File: src/rtl/led_matrix_scan_phy.sv
// led_matrix_scan_phy: HUB75 BCM scan engine (frame RAM -> panel pins); define LED_SCAN_DBLBUF_EN for frame_sel_in double buffering
module led_matrix_scan_phy #(
  parameter int NUM_COLS = 64,
  parameter int NUM_SCAN_ROWS = 16,
  parameter int NUM_CHAN = 2,
  parameter int COLOUR_BITS = 8,
  parameter int BCLK_DIV = 4,
  parameter int RAM_LATENCY = 2,
  parameter int OE_BASE = 32,
  localparam int AW = $clog2(NUM_SCAN_ROWS * NUM_COLS),
  localparam int RW = $clog2(NUM_SCAN_ROWS),
  localparam int NL = NUM_CHAN * 3,
  localparam int DATW = NL * COLOUR_BITS
) (
  input  logic            clk_in,
  input  logic            reset_in,
  input  logic            enable_in,
`ifdef LED_SCAN_DBLBUF_EN
  input  logic            frame_sel_in,
  output logic [AW:0]     rd_addr_out,
`else
  output logic [AW-1:0]   rd_addr_out,
`endif
  output logic            rd_en_out,
  input  logic [DATW-1:0] rd_data_in,
  output logic [NL-1:0]   rgb_out,
  output logic            bit_clk_out,
  output logic            latch_enable_out,
  output logic            oe_n_out,
  output logic [RW-1:0]   addr_out,
  output logic            busy_out,
  output logic            frame_done_out
);
  localparam int CW = $clog2(NUM_COLS);
  localparam int PW = COLOUR_BITS > 1 ? $clog2(COLOUR_BITS) : 1;
  localparam int DW = $clog2((OE_BASE << (COLOUR_BITS - 1)) + BCLK_DIV + RAM_LATENCY) + 1;
  typedef enum logic [2:0] {IDLE, PREFETCH, SHIFT, LATCH, DISPLAY} state_t;
  state_t state;
  logic [RW-1:0] row, nrow;
  logic [PW-1:0] plane;
  logic [CW-1:0] col;
  logic [DW-1:0] cnt, oe_len;
  logic [AW-1:0] rd_addr;
  logic [DATW-1:0] hold, col_data;
  logic last_plane, last_row, last_ph, cap, disp_end, frame_end, leave_idle;
  function automatic logic [AW-1:0] addr_of(input logic [RW-1:0] r, input int c);
    return AW'(int'(r) * NUM_COLS + c);
  endfunction
  function automatic logic [NL-1:0] bits_of(input logic [DATW-1:0] d, input logic [PW-1:0] p);
    for (int k = 0; k < NL; k++)
      bits_of[k] = |(d[k*COLOUR_BITS +: COLOUR_BITS] & (COLOUR_BITS'(1) << p));
  endfunction
  always_comb begin
    last_plane = plane == PW'(COLOUR_BITS - 1);
    last_row = row == RW'(NUM_SCAN_ROWS - 1);
    last_ph = cnt == DW'(BCLK_DIV - 1);
    cap = cnt == DW'(RAM_LATENCY);
    oe_len = DW'(OE_BASE) << plane;
    disp_end = state == DISPLAY && cnt == oe_len - 1'b1;
    frame_end = disp_end && last_plane && last_row;
    leave_idle = state == IDLE && enable_in;
    nrow = !last_plane ? row : last_row ? '0 : row + 1'b1;
    col_data = cap ? rd_data_in : hold;
  end
  always_ff @(posedge clk_in) begin
    if (reset_in) begin
      state <= IDLE;
      row <= '0;
      plane <= '0;
      col <= '0;
      cnt <= '0;
      hold <= '0;
      rd_addr <= '0;
      rd_en_out <= 1'b0;
      rgb_out <= '0;
      bit_clk_out <= 1'b0;
      latch_enable_out <= 1'b0;
      oe_n_out <= 1'b1;
      addr_out <= '0;
      busy_out <= 1'b0;
      frame_done_out <= 1'b0;
    end else begin
      rd_en_out <= 1'b0;
      frame_done_out <= 1'b0;
      case (state)
        IDLE: if (leave_idle) begin
          state <= PREFETCH;
          busy_out <= 1'b1;
          rd_en_out <= 1'b1;
          rd_addr <= addr_of(row, 0);
          cnt <= '0;
        end
        PREFETCH: begin
          cnt <= cnt + 1'b1;
          if (cap) begin
            state <= SHIFT;
            cnt <= '0;
            col <= '0;
            rgb_out <= bits_of(rd_data_in, plane);
            bit_clk_out <= 1'b0;
            rd_en_out <= 1'b1;
            rd_addr <= addr_of(row, 1);
          end
        end
        SHIFT: begin
          // Data for the next column may land on the same edge the period ends
          cnt <= last_ph ? '0 : cnt + 1'b1;
          bit_clk_out <= !last_ph && (cnt + 1'b1 >= DW'(BCLK_DIV / 2));
          if (cap) hold <= rd_data_in;
          if (last_ph) begin
            if (col == CW'(NUM_COLS - 1)) begin
              state <= LATCH;
              latch_enable_out <= 1'b1;
              addr_out <= row;
            end else begin
              col <= col + 1'b1;
              rgb_out <= bits_of(col_data, plane);
              if (int'(col) + 2 < NUM_COLS) begin
                rd_en_out <= 1'b1;
                rd_addr <= addr_of(row, int'(col) + 2);
              end
            end
          end
        end
        LATCH: begin
          state <= DISPLAY;
          latch_enable_out <= 1'b0;
          oe_n_out <= 1'b0;
          cnt <= '0;
        end
        DISPLAY: begin
          cnt <= cnt + 1'b1;
          if (disp_end) begin
            oe_n_out <= 1'b1;
            cnt <= '0;
            plane <= last_plane ? '0 : plane + 1'b1;
            row <= nrow;
            frame_done_out <= frame_end;
            if (frame_end && !enable_in) begin
              state <= IDLE;
              busy_out <= 1'b0;
            end else begin
              state <= PREFETCH;
              rd_en_out <= 1'b1;
              rd_addr <= addr_of(nrow, 0);
            end
          end
        end
        default: state <= IDLE;
      endcase
    end
  end
`ifdef LED_SCAN_DBLBUF_EN
  logic fsel;
  always_ff @(posedge clk_in)
    if (reset_in) fsel <= 1'b0;
    else if (leave_idle || frame_end) fsel <= frame_sel_in;
  assign rd_addr_out = {fsel, rd_addr};
`else
  assign rd_addr_out = rd_addr;
`endif
endmodule

File: config.mk
export PLATFORM = ihp-sg13g2
export DESIGN_NAME = led_matrix_scan_phy
export DESIGN_NICKNAME = d
export VERILOG_FILES = /design/src/rtl/led_matrix_scan_phy.sv
export SDC_FILE = /design/constraint.sdc
export NUM_CORES = 1
export LEC_CHECK = 0
export BUFFER_PORTS_ARGS = -buffer_cell sg13g2_buf_2
export CAP_MARGIN = 25
export CORE_MARGIN = 18
export CORE_UTILIZATION = 33
export CTS_BUF_LIST = sg13g2_buf_4
export CTS_CLUSTER_DIAMETER = 100
export DETAILED_ROUTE_END_ITERATION = 10
export HOLD_SLACK_MARGIN = 0.06
export MAX_ROUTING_LAYER = Metal4
export PLACE_DENSITY_LB_ADDON = 0.25
export RECOVER_POWER = 50
export SYNTH_ARGS = -nofsm -noshare
export SYNTH_HDL_FRONTEND = slang
export SYNTH_SLANG_ARGS = --single-unit
File: constraint.sdc
create_clock -name clk_in -period 2.02 [get_ports clk_in]
set_input_delay 0.202 -clock clk_in [delete_from_list [all_inputs] [get_ports clk_in]]
set_output_delay 0.202 -clock clk_in [all_outputs]
set_load 0.05 [all_outputs]
Yosys cells after proc, flatten, opt, wreduce, memory -nomap -nowiden. Cells that the tools add are included. W data, S select, Z words.

Bits of input ports: 51. Register bits: 104.

Bitwise logic cells: 14. Equality and inequality tests: 19. $add $sub $neg: 8. $lt $le $gt $ge: 2. Mux-type cells: 51. Reduce and logical (&&, ||, !) cells: 38. Shift operators: 2.

Operators by type and width (number): $and A8 B8 Y8 (12); $reduce_or A8 Y1 (12); $mux W10 (7); $pmux W14 S5 (1); $mux W14 (4); $mux W48 (1); $pmux W10 S4 (1); $mux W6 (6); $lt A32 B8 Y1 const B (1); $eq A14 B2 Y1 const B (2); $pmux W6 S2 (2); $mux W3 (6); $ne A2 B2 Y1 const B (8); $mux W1 (15); $pmux W3 S5 (1); $add A14 B1 Y14 const B (1); $eq A14 B14 Y1 (1); $ge A14 B2 Y1 const B (1); $shl A6 B3 Y14 const A (1); $sub A14 B1 Y14 const B (1); $add A10 B1 Y10 const B (1); $add A10 B7 Y10 (1); $mux W4 (2); $pmux W1 S2 (4); other kinds (25) (42).

Longest topological paths before layout. Gate-level depths: netlist of the first run.

Depth in word-level cells: 10. Mapped depth: 10. Gate-level depth less buffers: 6.

Least setup slack after synthesis of the first run. Ideal clock, no wire load.

Path type: register -> register. Start: register cnt[1]. End: register rd_addr[1], in the netlist rd_addr_out[1]. Stages on the path, launching flop included: 11. Period minus slack after synthesis: 1.471 ns. Data required time: 1.902 ns. Path buffers: 4. Path slack: 0.549 ns. Setup time: 0.118 ns. Arrival: 1.352 ns. Cells stage by stage: dfrbpq_1 > buf_8 > and4_2 > and2_2 > buf_8 > and4_2 > and3_1 > buf_8 > o21ai_1 > buf_8 > mux2_1.

Cells in the longest elaborated chain, start to end: 7. Elaborated cells between the ends (all ways): 12.

Ends and longest elaborated chain: start, declared (line 42) `logic [DW-1:0] cnt, oe_len;`; start signal, assigned (line 94) `cnt <= cnt + 1'b1;`; start signal, assigned (line 107) `cnt <= last_ph ? '0 : cnt + 1'b1;`; start signal, assigned (line 132) `cnt <= cnt + 1'b1;`; $eq A14 B14 Y1 (line 59) `disp_end = state == DISPLAY && cnt == oe_len - 1'b1;`; $logic_and A1 B1 Y1 (line 59); $logic_and A1 B1 Y1 (2 in a row) (line 60) `frame_end = disp_end && last_plane && last_row;`; $logic_and A1 B1 Y1 (line 139) `if (frame_end && !enable_in) begin`; $ne A2 B2 Y1 (no source line); $reduce_and A8 Y1 (no source line) (*); end signal, assigned (line 90) `rd_addr <= addr_of(row, 0);`; end signal, assigned (line 102) `rd_addr <= addr_of(row, 1);`; end signal, assigned (line 145) `rd_addr <= addr_of(nrow, 0);`; end, declared (line 43) `logic [AW-1:0] rd_addr;`.

Every way passes the cells marked *; elsewhere a longest branch is shown, timed or not. A chain may end at the register's enable or synchronous reset.

Worst setup path after layout of the first run.
Start: register plane[2]. End: register rd_addr[9], in the netlist rd_addr_out[9].

Cells in the longest elaborated chain, start to end: 9. Elaborated cells between the ends (all ways): 15.

Ends and longest elaborated chain: start, declared (line 40) `logic [PW-1:0] plane;`; start signal, assigned (line 136) `plane <= last_plane ? '0 : plane + 1'b1;`; $shl A6 B3 Y14 (line 58) `oe_len = DW'(OE_BASE) << plane;`; $sub A14 B1 Y14 (line 59); $eq A14 B14 Y1 (line 59); $logic_and A1 B1 Y1 (line 59); $logic_and A1 B1 Y1 (2 in a row) (line 60); $logic_and A1 B1 Y1 (line 139); $ne A2 B2 Y1 (no source line); $reduce_and A8 Y1 (no source line).

Parallel ways exist; a longest one is shown, timed or not. The select of a mux whose other input is x is not followed.

==> metrics, run 1 <==
boundary pin count 77; PortBufs 76; Setup Viol. Count Final 0; Die X 229 µm; WP data arrival 2.00 ns; largest net degree at the start of global routing 17; dpl ws 0.206 ns; Area Overhead vs Synth 15.1%; initial antenna violation count 0; Worst-path clk slew 0.06 ns; first-pass GRT wire length 42700 µm; TAP cells 0; ANT cells 0; Fillers 2386; f_max 555 MHz; RSZ-0062 raised after global routing false; slew of the pin with the lowest slew margin 0.355 ns; Tmin final 1.80 ns; syn_area_per_cell 15.3 µm²; CTS tree done; crit path max fanout 8; clk buf depth 2; via count 6218; Final Skew 0.00764 ns; max-fanout violation count 1; max cap viols 0; Final #Nets 1080; Final period util 89.2%; vias per cell 6.01; failing checks fanout limit; Num CTS Buffers 17; initial drt markers 307; DRT Pass-1 Iters 4; Cells after Synth 801; core area 36300 µm²; die area 52300 µm²; Initial Util 33.8%; critical path class reg -> reg; PwrDens 281 nW/µm²; Post-DP HPWL 21900 µm; clock latency on the worst-skew pair 0.32 ns; Clock Sinks 104; Pins Over Slew Limit 0; Lkg Pwr 1420 nW; share of layout cells above drive strength 1 8.12%; Worst Setup Start Kind register; CTS root buf buf_4; maximum level of the CTS H-tree 4; Hold Vio Cnt, Final 0; Global Route Usage Sum 9.77%; routability cong. 0.654; Ys Warns 1; outcome finished, violations left; WL/cell 26.4 µm; number of global-route vias before repair 6447; Residual DRC 0; Rows 50; remaining antenna violation count 0; Hold Path Class in -> reg; GR Overflow Total 0; Final TNS setup 0 ns; Main synth FF type dfrbpq_1; CP Data Required Time 2.22 ns; DIE HEIGHT 229 µm; crit end category register; sequential share of the synthesized area 41.6%; FF+latch count, synth 104; final WL 27300 µm; Worst slew margin 85.9%; Peak VDD IR 3.89 mV; Distinct cells, synth 38; worst setup margin 0.218 ns; mapped cell area 12300 µm²
[routing by layer]
layer | vias to the layer above | global-route usage, % | part of all wire [%] | wire [µm]
Metal5 | - | - | 0 | 0
Metal4 | 0 | 0.0419 | 1.8 | 498
Metal2 | 2860 | 16.5 | 51 | 14000
Metal1 | 3264 | - | - | -
Metal3 | 94 | 12.1 | 47 | 12800
[flip-flops by register name, indices dropped and copies added, names as in the netlist, 3 cells and up]
name and flops:
hold 48, cnt 14, rd_addr_out 10, col 6
rgb_out 6, addr_out 4, row 4, plane 3
state 3
[critical path, cell delays in order, from the launching register on]
cell and delay, ns:
dfrbpq_1 0.23, buf_1 0.17, nor2b_2 0.14, a21oi_2 0.09, a221oi_1 0.25, and3_1 0.30, o21ai_1 0.16, buf_1 0.17
mux2_1 0.16
[repair_timing]
item / in CTS / in global routing
setup endpoints to repair: 0 / 1
hold buffers: 9 / 17
setup buffers: 0 / 0
gates resized for setup: 0 / 1
hold endpoints to repair: 9 / 17
[synth_stat cells (2+ instances only)]
cell type  instances  area [µm²]
xor2_1             2        29.0
nand2b_1          13         118
o21ai_1           46         417
nor3_1            20         181
a221oi_1          16         232
or2_1              6        54.4
buf_2             28         254
mux2_1            37         671
and2_1            22         200
nor2_1            39         283
a22oi_1           24         260
dfrbpq_1         104        5090
nor4_1             4        43.5
and4_2             2        32.7
nor2b_1           24         218
inv_1             20         109
nand2_1          137         994
mux4_1            10         381
nor2_2             3        32.7
nand3b_1           5        63.5
xnor2_1           10         145
nand4_1           24         261
buf_8             13         307
a21o_1             2        25.4
nor4_2             4        87.1
and3_1            10         127
and4_1            10         145
nor2b_2            2        25.4
buf_4              3        43.5
nand3_1           34         308
a21oi_1           87         789
buf_1             34         247
[metrics by stage]
step                      total power, W  hold WS (ns)  util (%)  cell area [µm²]  instances
after floorplan                  0.00309         0.272         -            13000        904
after global placement           0.00318         0.275      37.1            13500        983
after detailed placement         0.00317         0.281      37.1            13500        984
after CTS                        0.00397        0.0603      38.3            13900       1018
after global routing             0.00410        0.0603      38.9            14100       1035
final                            0.00396        0.0785      38.9            14100       1035
[layout make-up]
cell class / instances / area (µm²) / area share [%]
Clock inverter: 8 / 43.5 / 0.309
Inverter: 20 / 109 / 0.772
Multi-Input combinational cell: 598 / 6190 / 43.9
Clock buffer: 17 / 247 / 1.75
Timing Repair Buffer: 184 / 1670 / 11.8
Tie cell: 104 / 755 / 5.35
Sequential cell: 104 / 5090 / 36.1
[where the power goes]
group	internal [W]	switching [W]
clock network	0.000320	0.000478
logic	0.000143	0.000205
registers	0.00280	0.0000182
total	0.00326	0.000702
[final timing paths]
path / from / to / slack (ns) / cells after the start
max: plane[2] / rd_addr_out[9] / 0.22 / 8
min: rd_data_in[13] / hold[13] / 0.08 / 3
max reg2reg: plane[2] / rd_addr_out[9] / 0.22 / 8
min reg2reg: rgb_out[3] / rgb_out[3] / 0.29 / 2
[cell families after synthesis]
kind of cell | Yosys count | synth area share (%)
AO/OA/AOI/OAI | 176 | 14.2
XOR/XNOR | 12 | 1.42
buffers and inverters | 98 | 7.83
flip-flops | 104 | 41.6
multiplexers | 47 | 8.59
other | 1 | 0.0592
AND/OR/NAND/NOR | 363 | 26.3
[placed cells by master, fill, tap and decap left out, types with 2 or more instances in the layout]
cell / count
a21o_1: 2
a21oi_1: 87
a221oi_1: 16
a22oi_1: 24
and2_1: 22
and3_1: 10
and4_1: 11
buf_1: 103
buf_2: 55
buf_4: 17
dfrbpq_1: 104
dlygate4sd3_1: 26
inv_1: 28
mux2_1: 37
mux4_1: 10
nand2_1: 138
nand2b_1: 13
nand3_1: 34
nand3b_1: 5
nand4_1: 24
nor2_1: 40
nor2_2: 2
nor2b_1: 24
nor2b_2: 2
nor3_1: 20
nor4_1: 4
nor4_2: 4
o21ai_1: 46
or2_1: 6
tiehi: 104
xnor2_1: 10
xor2_1: 2
(Power assumes the default switching activity.)
==> inputs of run 2 (changes only) <==
- CELL_PAD_IN_SITES_DETAIL_PLACEMENT: unset -> 0
- CELL_PAD_IN_SITES_GLOBAL_PLACEMENT: unset -> 1
- CORE_MARGIN: 18 -> 17
==> metrics, run 2 (same netlist as run 1, synthesis figures left out) <==
Hold Path Class in -> reg; clock latency on the worst-skew pair 0.31 ns; Num CTS Buffers 17; Worst Setup Start Kind register; boundary pin count 77; most frequent cells in the layout nand2_1 (137), dfrbpq_1 (104), tiehi (104), buf_1 (99), a21oi_1 (87); Routed Metal2 length 14400 µm; PwrDens 277 nW/µm²; CTS tree done; Residual DRC 0; Metal4 Wirelength 523 µm; maximum level of the CTS H-tree 4; ANT cells 0; fin util 39.6%; f_max 558 MHz; Metal3 wire length 12900 µm; TAP cells 0; WP data arrival 1.98 ns; RSZ-0062 raised after global routing false; initial drt markers 314; max cap viols 0; Die X 227 µm; failing checks fanout limit; clk buf depth 2; slew of the pin with the lowest slew margin 0.361 ns; via count 6255; Top Layer Used Metal4; vias per cell 5.95; commonest non-fill, non-tap cell in the layout nand2_1; Global Route Usage Sum 9.96%; Rows 50; remaining antenna violation count 0; crit end category register; Worst slew margin 85.6%; Peak VDD IR 4.68 mV; postcts setup bufs 0; Final TNS setup 0 ns; CTS root buf buf_4; core area 36300 µm²; Pins Over Slew Limit 0; DRT Pass-1 Iters 5; WL/cell 26.4 µm; max-fanout violation count 1; routability cong. 0.644; Worst-path clk slew 0.06 ns; Post-DP HPWL 21800 µm; Pwr Total 0.00399 W; Hold Vio Cnt, Final 0; critical path class reg -> reg; Final #Nets 1097; crit path max fanout 8; Clock Sinks 104; Final period util 88.7%; Setup Viol. Count Final 0; initial antenna violation count 0; Tmin final 1.79 ns; share of layout cells above drive strength 1 8.65%; Resized Gates After CTS 0; register bank with the most flops hold; DIE HEIGHT 227 µm; number of global-route vias before repair 6457; die area 51400 µm²; Final Skew 0.0104 ns; largest net degree at the start of global routing 17; Fillers 2379; GR Overflow Total 0; Area Overhead vs Synth 17.4%; Largest register FFs 48; Lkg Pwr 1410 nW; PortBufs 76; outcome finished, violations left; CP Data Required Time 2.21 ns; Initial Util 33.8%; first-pass GRT wire length 42700 µm; final WL 27800 µm
run 2: cell count changes in the layout (fill, tap and decap cells not counted), sizes merged:
cell / before / now
buf: 175 / 179
dlygate4sd3: 26 / 39
run 2: per-stage QoR:
stage / instance area [µm²] / cells / hold slack, ns / worst slack (ns)
final: 14400 / 1052 / 0.100 / 0.229
after floorplan: 13000 / 904 / 0.272 / 0.549
after global placement: 13500 / 988 / 0.282 / 0.317
after global routing: 14400 / 1052 / 0.0595 / 0.0677
after CTS: 14200 / 1039 / 0.0602 / 0.285
after detailed placement: 13500 / 988 / 0.288 / 0.285
run 2: final cells by class:
class                           instances  area (µm²)  area share [%]
Multi-Input combinational cell        598        6170            42.9
Sequential cell                       104        5090            35.4
Timing Repair Buffer                  201        1960            13.6
Tie cell                              104         755            5.25
Clock buffer                           17         247            1.72
Inverter                               20         109           0.757
Clock inverter                          8        43.5           0.303
run 2: worst paths after layout:
path	startpoint	to	slack (ns)	depth (start not counted)
max	plane[1]	rgb_out[5]	0.23	9
min	rd_data_in[9]	hold[9]	0.10	3
max reg2reg	plane[1]	rgb_out[5]	0.23	9
min reg2reg	hold[34]	hold[34]	0.30	2
run 2: metal layers:
metal / up-vias / global-route usage [%]
Metal1: 3285 / -
Metal2: 2890 / 17.3
Metal3: 80 / 12.0
Metal4: 0 / 0
Metal5: - / -
run 2: where the power goes:
part | switching [W] | total (W) | internal (W)
Combinational | 0.000208 | 0.000365 | 0.000156
Sequential | 0.0000171 | 0.00281 | 0.00279
Clock | 0.000493 | 0.000815 | 0.000321
run 2: critical path: stages (launching register included):
cell and delay, ns:
dfrbpq_1 0.26, buf_1 0.19, buf_1 0.25, buf_1 0.29, mux2_1 0.22, a22oi_1 0.08
nor2_1 0.05, nor3_1 0.11, o21ai_1 0.09, a21o_1 0.12
run 2: timing repair:
action                                  4_1_cts  5_1_grt
endpoints found under the setup margin        0        0
hold buffers                                 26       13
hold endpoints to repair                     26       13
==> inputs of run 3 (changes only) <==
- CAP_MARGIN: 25 -> 20
- CORE_UTILIZATION: 33 -> 41
- CTS_CLUSTER_DIAMETER: 100 -> 40
==> metrics, run 3 (same netlist as run 1, synthesis figures left out) <==
largest net degree at the start of global routing 17; Hold EP hold[27]; dpl ws 0.314 ns; most frequent cells in the layout nand2_1 (137), buf_1 (108), dfrbpq_1 (104), tiehi (104), a21oi_1 (87); initial drt markers 271; Largest register FFs 48; Final Skew 0.00684 ns; Clk network pwr share 19.9%; failing checks fanout limit; Die X 207 µm; Pwr Total 0.00396 W; share of layout cells above drive strength 1 7.74%; TAP cells 0; maximum level of the CTS H-tree 4; Setup Viol. Count Final 0; WP data arrival 1.91 ns; CTS root buf buf_4; Metal3 GRT Util 13.9%; Worst Setup Start Kind register; Clock Sinks 104; Worst-path clk slew 0.05 ns; GR peak layer Metal2; Worst Hold Slack 0.0931 ns; Reg power frac 71.1%; Initial Util 41.8%; first-pass GRT wire length 42000 µm; Lkg Pwr 981 nW; initial antenna violation count 0; commonest non-fill, non-tap cell in the layout nand2_1; Hold Path Class in -> reg; slew of the pin with the lowest slew margin 0.398 ns; crit path max fanout 8; WL/cell 25.7 µm; Global Route Usage Sum 11.8%; die area 42800 µm²; Metal4 usage 0%; vias per cell 5.88; internal power 0.00327 W; Pins Over Slew Limit 0; Reg2Reg Depth 9; Metal2 usage 21.1%; RSZ-0062 raised after global routing false; PortBufs 76; FF-to-FF setup slack 0.30 ns; ANT cells 0; CP Data Required Time 2.21 ns; Post-DP HPWL 21200 µm; via count 6158; Hold Crit Depth 3; routability cong. 0.644; Worst slew margin 84.1%; max cap viols 0; Sw Ratio 17.4%; register bank with the most flops hold; critical path class reg -> reg; Area Overhead vs Synth 16.4%; Comb pwr share 9.0%; r2r startpoint plane[1]; worst setup margin 0.301 ns; crit end category register; CTS tree done; f_max 582 MHz; Psw 0.000687 W; final WL 26900 µm; Residual DRC 0; Final period util 85.1%; PwrDens 277 nW/µm²; Final #Nets 1092; number of global-route vias before repair 6464; postcts setup bufs 0; Fillers 1802; GR Overflow Total 0; DIE HEIGHT 207 µm; remaining antenna violation count 0; Peak VDD IR 6.27 mV; clock latency on the worst-skew pair 0.31 ns; min-delay src rd_data_in[27]; clk buf depth 2; Final TNS setup 0 ns; core area 29300 µm²; Num CTS Buffers 17; Hold Vio Cnt, Final 0; boundary pin count 77; Rows 45; outcome finished, violations left; end of the worst register-to-register path rgb_out[2]; DRT Pass-1 Iters 6; Tmin final 1.72 ns; max-fanout violation count 1
[run 3: area by class of cell]
type                            count  area [µm²]  share of cell area [%]
Clock buffer                       17         247                    1.73
Clock inverter                      8        43.5                   0.305
Inverter                           20         109                   0.763
Multi-Input combinational cell    598        6180                    43.3
Sequential cell                   104        5090                    35.7
Tie cell                          104         755                    5.29
Timing Repair Buffer              196        1840                    12.9
[run 3: worst max-delay path, stage by stage, from the launching register on]
cell	delay, ns
dfrbpq_1	0.24
buf_1	0.16
buf_1	0.15
buf_1	0.28
inv_1	0.23
a22oi_1	0.12
o21ai_1	0.08
o21ai_1	0.09
and4_1	0.19
o21ai_1	0.06
[run 3: power groups by stage]
stage,registers [W],clock network [W],logic [W]
after floorplan,0.00286,0,0.000235
after global routing,0.00281,0.000901,0.000394
after detailed placement,0.00286,0,0.000312
final,0.00281,0.000788,0.000356
after CTS,0.00281,0.000831,0.000331
after global placement,0.00286,0,0.000314
[run 3: worst max-delay path by stage]
| stage | end | from | slack [ns] | cells after the start |
|---|---|---|---|---|
| 6_report | rgb_out[2] | plane[1] | 0.30 | 9 |
| 5_1_grt | hold[17] | state[0] | 0.11 | 8 |
| 4_1_cts | hold[17] | state[0] | 0.29 | 8 |
| 3_5_place_dp | hold[17] | state[0] | 0.31 | 8 |
| 3_3_place_gp | hold[17] | state[0] | 0.32 | 8 |
| 2_1_floorplan | rd_addr_out[1] | cnt[1] | 0.55 | 10 |
[run 3: timing repair]
action                    CTS  global route
hold buffers               15            21
hold endpoints to repair   15            21
gates resized for setup     0             0
[run 3: metrics by stage]
step / area (µm²) / instances / util, %
2_1_floorplan: 13000 / 904 / -
3_3_place_gp: 13500 / 986 / 45.9
3_5_place_dp: 13500 / 986 / 45.9
4_1_cts: 14000 / 1026 / 47.7
5_1_grt: 14300 / 1047 / 48.7
6_report: 14300 / 1047 / 48.7
[run 3: routing by layer]
metal	share of wire, %	wire (µm)
Metal4	3.0	820
Metal2	52	14000
Metal5	0	0
Metal3	45	12000
